<file path="config.mk">
export PLATFORM = asap7
export DESIGN_NAME = column_prefetch_buffer
export DESIGN_NICKNAME = d
export VERILOG_FILES = /design/src/rtl/column_prefetch_buffer.sv
export SDC_FILE = /design/constraint.sdc
export NUM_CORES = 2
export LEC_CHECK = 0
export BUFFER_PORTS_ARGS = -buffer_cell BUFx4_ASAP7_75t_R
export CORE_MARGIN = 1
export CORE_UTILIZATION = 60
export CORNER = BC
export DETAILED_ROUTE_END_ITERATION = 10
export GPL_TIMING_DRIVEN = 0
export HOLD_SLACK_MARGIN = 3.0
export PLACE_DENSITY = 0.79
export SYNTH_ARGS = -nofsm -noshare
export SYNTH_HDL_FRONTEND = slang
export SYNTH_SLANG_ARGS = --single-unit
export TNS_END_PERCENT = 20
</file>
<file path="constraint.sdc">
# times in ps, capacitances in fF
create_clock -name clk -period 360 [get_ports clk]
set_input_delay 90 -clock clk [delete_from_list [all_inputs] [get_ports clk]]
set_output_delay 90 -clock clk [all_outputs]
set_load 2 [all_outputs]
</file>
<file path="src/rtl/column_prefetch_buffer.sv">
// Column prefetch double buffer between texture ROM and strip controller.
// Optional macro COLUMN_PREFETCH_DROP_CNT_EN enables the drop counter.
module column_prefetch_buffer #(
  parameter int LED_COUNT   = 52,
  parameter int TEX_WIDTH   = 64,
  parameter int COL_BITS    = 6,
  parameter int PX_IDX_BITS = 6,
  parameter int DATA_WIDTH  = 24,
  parameter int ADDR_WIDTH  = 17,
  parameter int ROM_LATENCY = 1
) (
  input  logic                   clk,
  input  logic                   reset,
  input  logic [COL_BITS-1:0]    col,
  input  logic [ADDR_WIDTH-1:0]  base_addr,
  output logic [ADDR_WIDTH-1:0]  rom_addr,
  input  logic [DATA_WIDTH-1:0]  rom_data,
  input  logic                   sof,
  input  logic [PX_IDX_BITS-1:0] rd_idx,
  output logic [DATA_WIDTH-1:0]  rd_pixel,
  output logic [COL_BITS-1:0]    front_col,
  output logic                   busy,
  output logic [15:0]            drop_cnt
);

  localparam int FILL_LEN = LED_COUNT + ROM_LATENCY;
  localparam int CW = $clog2(FILL_LEN + 1);

  typedef enum logic [1:0] {
    IDLE,
    FILL,
    READY
  } state_t;

  state_t                 state;
  logic [COL_BITS-1:0]    lat_col;
  logic [ADDR_WIDTH-1:0]  lat_base;
  logic                   first;
  logic                   sel;
  logic                   front_valid;
  logic [CW-1:0]          cnt;
  logic                   chg;
  logic                   start;
  logic                   we;
  logic [CW-1:0]          wr_idx;

  logic [DATA_WIDTH-1:0] buf0 [LED_COUNT];
  logic [DATA_WIDTH-1:0] buf1 [LED_COUNT];

  function automatic logic [ADDR_WIDTH-1:0] addr_of(
    input logic [CW-1:0]         idx,
    input logic [ADDR_WIDTH-1:0] b,
    input logic [COL_BITS-1:0]   c
  );
    logic [ADDR_WIDTH-1:0] row;
    row = ADDR_WIDTH'(idx) * ADDR_WIDTH'(TEX_WIDTH);
    return b + row + ADDR_WIDTH'(c);
  endfunction

  assign chg = (col != lat_col) || (base_addr != lat_base);

  // Decide when a new fill (re)starts and when a ROM word lands in back.
  always_comb begin
    start  = 1'b0;
    we     = 1'b0;
    wr_idx = cnt - CW'(ROM_LATENCY);
    unique case (state)
      IDLE:    start = chg || first;
      FILL:    start = chg;
      READY:   start = chg && !sof;
      default: start = 1'b0;
    endcase
    if (state == FILL && !chg && cnt >= CW'(ROM_LATENCY))
      we = 1'b1;
  end

  // Control FSM: latch request, walk fill addresses, swap on sof.
  always_ff @(posedge clk or posedge reset) begin
    if (reset) begin
      state       <= IDLE;
      rom_addr    <= '0;
      front_col   <= '0;
      busy        <= 1'b0;
      front_valid <= 1'b0;
      lat_col     <= '0;
      lat_base    <= '0;
      first       <= 1'b1;
      sel         <= 1'b0;
      cnt         <= '0;
    end else if (start) begin
      lat_col  <= col;
      lat_base <= base_addr;
      cnt      <= '0;
      rom_addr <= addr_of('0, base_addr, col);
      first    <= 1'b0;
      busy     <= 1'b1;
      state    <= FILL;
    end else begin
      unique case (state)
        FILL: begin
          if (cnt == CW'(FILL_LEN - 1)) begin
            busy  <= 1'b0;
            state <= READY;
          end else begin
            cnt <= cnt + CW'(1);
            if (cnt < CW'(LED_COUNT - 1))
              rom_addr <= addr_of(cnt + CW'(1),
                                  lat_base, lat_col);
          end
        end
        READY: begin
          if (sof) begin
            sel         <= ~sel;
            front_col   <= lat_col;
            front_valid <= 1'b1;
            state       <= IDLE;
          end
        end
        default: state <= state;
      endcase
    end
  end

  // Back-buffer write; sel picks the front, the other array is back.
  always_ff @(posedge clk) begin
    if (we) begin
      if (sel)
        buf0[wr_idx] <= rom_data;
      else
        buf1[wr_idx] <= rom_data;
    end
  end

  // Registered front-buffer read, zero when out of range or empty.
  always_ff @(posedge clk or posedge reset) begin
    if (reset)
      rd_pixel <= '0;
    else if (front_valid &&
             {1'b0, rd_idx} < (PX_IDX_BITS + 1)'(LED_COUNT))
      rd_pixel <= sel ? buf1[rd_idx] : buf0[rd_idx];
    else
      rd_pixel <= '0;
  end

`ifdef COLUMN_PREFETCH_DROP_CNT_EN
  logic drop;
  assign drop = (state == READY) && chg && !sof;

  // Saturating count of ready columns replaced before a swap.
  always_ff @(posedge clk or posedge reset) begin
    if (reset)
      drop_cnt <= '0;
    else if (drop && drop_cnt != 16'hFFFF)
      drop_cnt <= drop_cnt + 16'd1;
  end
`else
  assign drop_cnt = '0;
`endif

endmodule

</file>
==> flow_summary.json <==
{
  "status": "finished with violations",
  "critPathRequiredTime_ps": 450,
  "drcViolationCount": 0,
  "cts.sinks": 2578,
  "insertion_delay_ps": 108,
  "synth_area_um2": 1810,
  "final_layout_size_suffix_gt1_share_pct": 39.7,
  "die-area_um2": 3250,
  "synth_top_area_share_pct": 40.1,
  "firstDrtPassIters": 9,
  "htree_levels": 4,
  "tightestPinTransition_ps": 164,
  "synth_warnings": 1,
  "crit_buf_inv": 5,
  "drv_slew": 0,
  "crit_chain": "BUFx4 -> BUFx2 -> BUFx2 -> BUFx3 -> BUFx2 -> OA211x2 -> OA21x2 -> OR4x1 -> AND3x1 -> OR3x1 -> AND3x1",
  "synth_seq_area_share_pct": 41.8,
  "clk_pin_slew_ps": 20,
  "gr-total-overflow": 0,
  "synth_seq_cells": 2578,
  "avgSynthCellArea_um2": 0.126,
  "async_flop_share_pct": 3.18,
  "power_density_nw_per_um2": 12100,
  "cts_tree": "built",
  "yosys.area.top_type": "DFFHQNx1",
  "use_m2_pct": 53.4,
  "grt.total_usage_pct": 30.1,
  "busiest_layer": "M2",
  "dp.cells": 15202,
  "finalCritPeriodShare_pct": 109,
  "relSlewSlack_pct": 48.7,
  "antenna-diode-count": 0,
  "peakVddDrop_uv": 7570,
  "crit_arrival_ps": 482,
  "vias": 163445,
  "tns_ps": -598,
  "port_buffers": 74,
  "core-area_um2": 3010,
  "max_stage_delay_ps": 52,
  "routedWlPerCell_um": 5.52,
  "finalSetupViolations": 60,
  "final_util_pct": 63.9,
  "critPathKind": "in2reg",
  "stdcell_count": 15484,
  "grtUsagem3_pct": 52.5,
  "hold_violations": 0,
  "min_path_type": "in2reg",
  "clock_path_buffers": 4,
  "pin_count": 120,
  "violations": "negative setup slack",
  "setup_ws_ps": -32.5,
  "maxCapViolCount": 0,
  "grt_max_degree": 40,
  "dp.final_hpwl_um": 62100,
  "p_leak_nw": 1410,
  "area_delta_synth_final_pct": 6.12,
  "die_h_um": 57.0,
  "start_util_pct": 60.2,
  "clock.fmax_ghz": 2.55,
  "gp_congestion": 0.826,
  "clock-root-buffer": "BUFx16f",
  "mostFrequentLayoutCells": "2623 x NAND2x1, 2590 x OA21x2, 2496 x DFFHQNx1",
  "ys_top_cells_by_area": "DFFHQNx1 40%, OA21x2 15%, NAND2x1 13%",
  "critPathLaunchType": "primary input",
  "synth_ff_type": "DFFHQNx1",
  "fp.dieW_um": 57.0,
  "grt_setup_unrepaired": "true",
  "ant_nets": 0,
  "globalRoutem4Util_pct": 25.6,
  "worst_clock_skew_ps": 13.3,
  "synthCells": 14419,
  "layout.nets": 14830,
  "numCtsBuffers": 139,
  "critPathMaxFanout": 10,
  "crit_slowest_cell": "BUFx2",
  "first_iter_violations": 5498,
  "grt_pass1_wl_um": 107000,
  "rows": 203,
  "path_common_cell": "BUFx2",
  "endpoint_kind": "flop",
  "mostFrequentLayoutCell": "NAND2x1",
  "viasPerCell": 10.6,
  "fin_hold_ws_ps": 18.5,
  "post-route-min-period_ps": 393,
  "crit_family": "buffers and inverters",
  "first_global_vias": 122487,
  "total_power_w": 0.0233,
  "drt_wl_total_um": 85500,
  "synth_cell_types": 49
}
-- cells by family (layout without fill, tap and decap cells) --
| logic type | count (synthesis) | in the layout | synth area share, % |
|---|---|---|---|
| AOI/OAI and AO/OA | 5337 | 5337 | 30.3 |
| xor gates and xnor gates | 68 | 68 | 0.611 |
| other | 2 | 98 | 0.00482 |
| buffers and inverters | 2720 | 3078 | 9.13 |
| adders and majority gates | 9 | 9 | 0.0812 |
| DFF | 2578 | 2578 | 41.8 |
| and+or+nand+nor | 3705 | 3705 | 18.1 |
-- cell usage after synthesis, types with 35 or more instances --
cell type	number
NAND2x1	2623
OA21x2	2590
DFFHQNx1	2496
AO21x1	1339
BUFx2	1320
INVx1	1234
OA211x2	1208
OR3x1	416
AND3x1	274
BUFx3	147
AND2x2	125
NOR2x1	112
OAI21x1	109
OR4x1	83
DFFASRHQNx1	82
AO221x1	40
XNOR2x2	35
-- per-layer routing --
metal	part of all wire [%]	routed length (um)	vias to the layer above
M2	22	18900	84665
M7	0.46	397	-
M3	40	34300	23037
M4	25	21300	5551
M6	2.0	1730	120
M5	10	8840	1259
M1	-	-	48813
-- worst paths after layout --
check	from	to	slack, ps	depth (start not counted)
setup / recovery	rd_idx[1]	rd_pixel[6]	-33	11
hold / removal	rom_data[6]	buf1[42][6]	18	2
setup reg to reg	lat_base[6]	buf0[43][16]	-6	9
hold reg to reg	busy	busy	39	1
max in group asynchronous	reset	first	247	5
min in group asynchronous	reset	front_col[4]	31	4
-- cell type report --
class / count / area [um^2]
timing repair buffer: 114 / 11.1
sequential: 2578 / 759
tie: 98 / 4.29
clock inverter: 31 / 3.70
fill: 16156 / 1090
buffer: 1486 / 112
tap: 611 / 17.8
inverter: 1234 / 54.0
multi-input combinational: 9119 / 889
clock buffer: 213 / 73.0
-- per-stage QoR --
step	instance area, um^2	setup slack, ps
after global routing	1920	-1.36
after global placement	1840	-131
after floorplan	1820	20.3
after CTS	1920	-1.68
after detailed placement	1840	-133
final	1920	-32.5
-- state kept, by name, summed over array words and instances (netlist names) --
name         count
front_valid      1
sel              1
front_col        6
buf0          1248
busy             1
rd_pixel        24
rom_addr        17
state            2
first            1
buf1          1248
cnt              6
lat_col          6
lat_base        17
-- report_power, final --
group          switching (W)  total (W)  internal (W)  leakage (nW)
registers         0.00000755     0.0107        0.0107           361
clock network        0.00424     0.0103       0.00606          76.8
logic                0.00161    0.00237      0.000761           972
-- what timing repair did --
| action | in CTS | in global routing |
|---|---|---|
| pin swaps | 0 | 3 |
| endpoints found under the hold margin | 82 | 0 |
| endpoints found under the setup margin | 272 | 120 |
| setup buffers | 1 | 5 |
| hold buffers | 32 | 0 |
| gates resized for setup | 13 | 40 |
(Power assumes the default switching activity.)
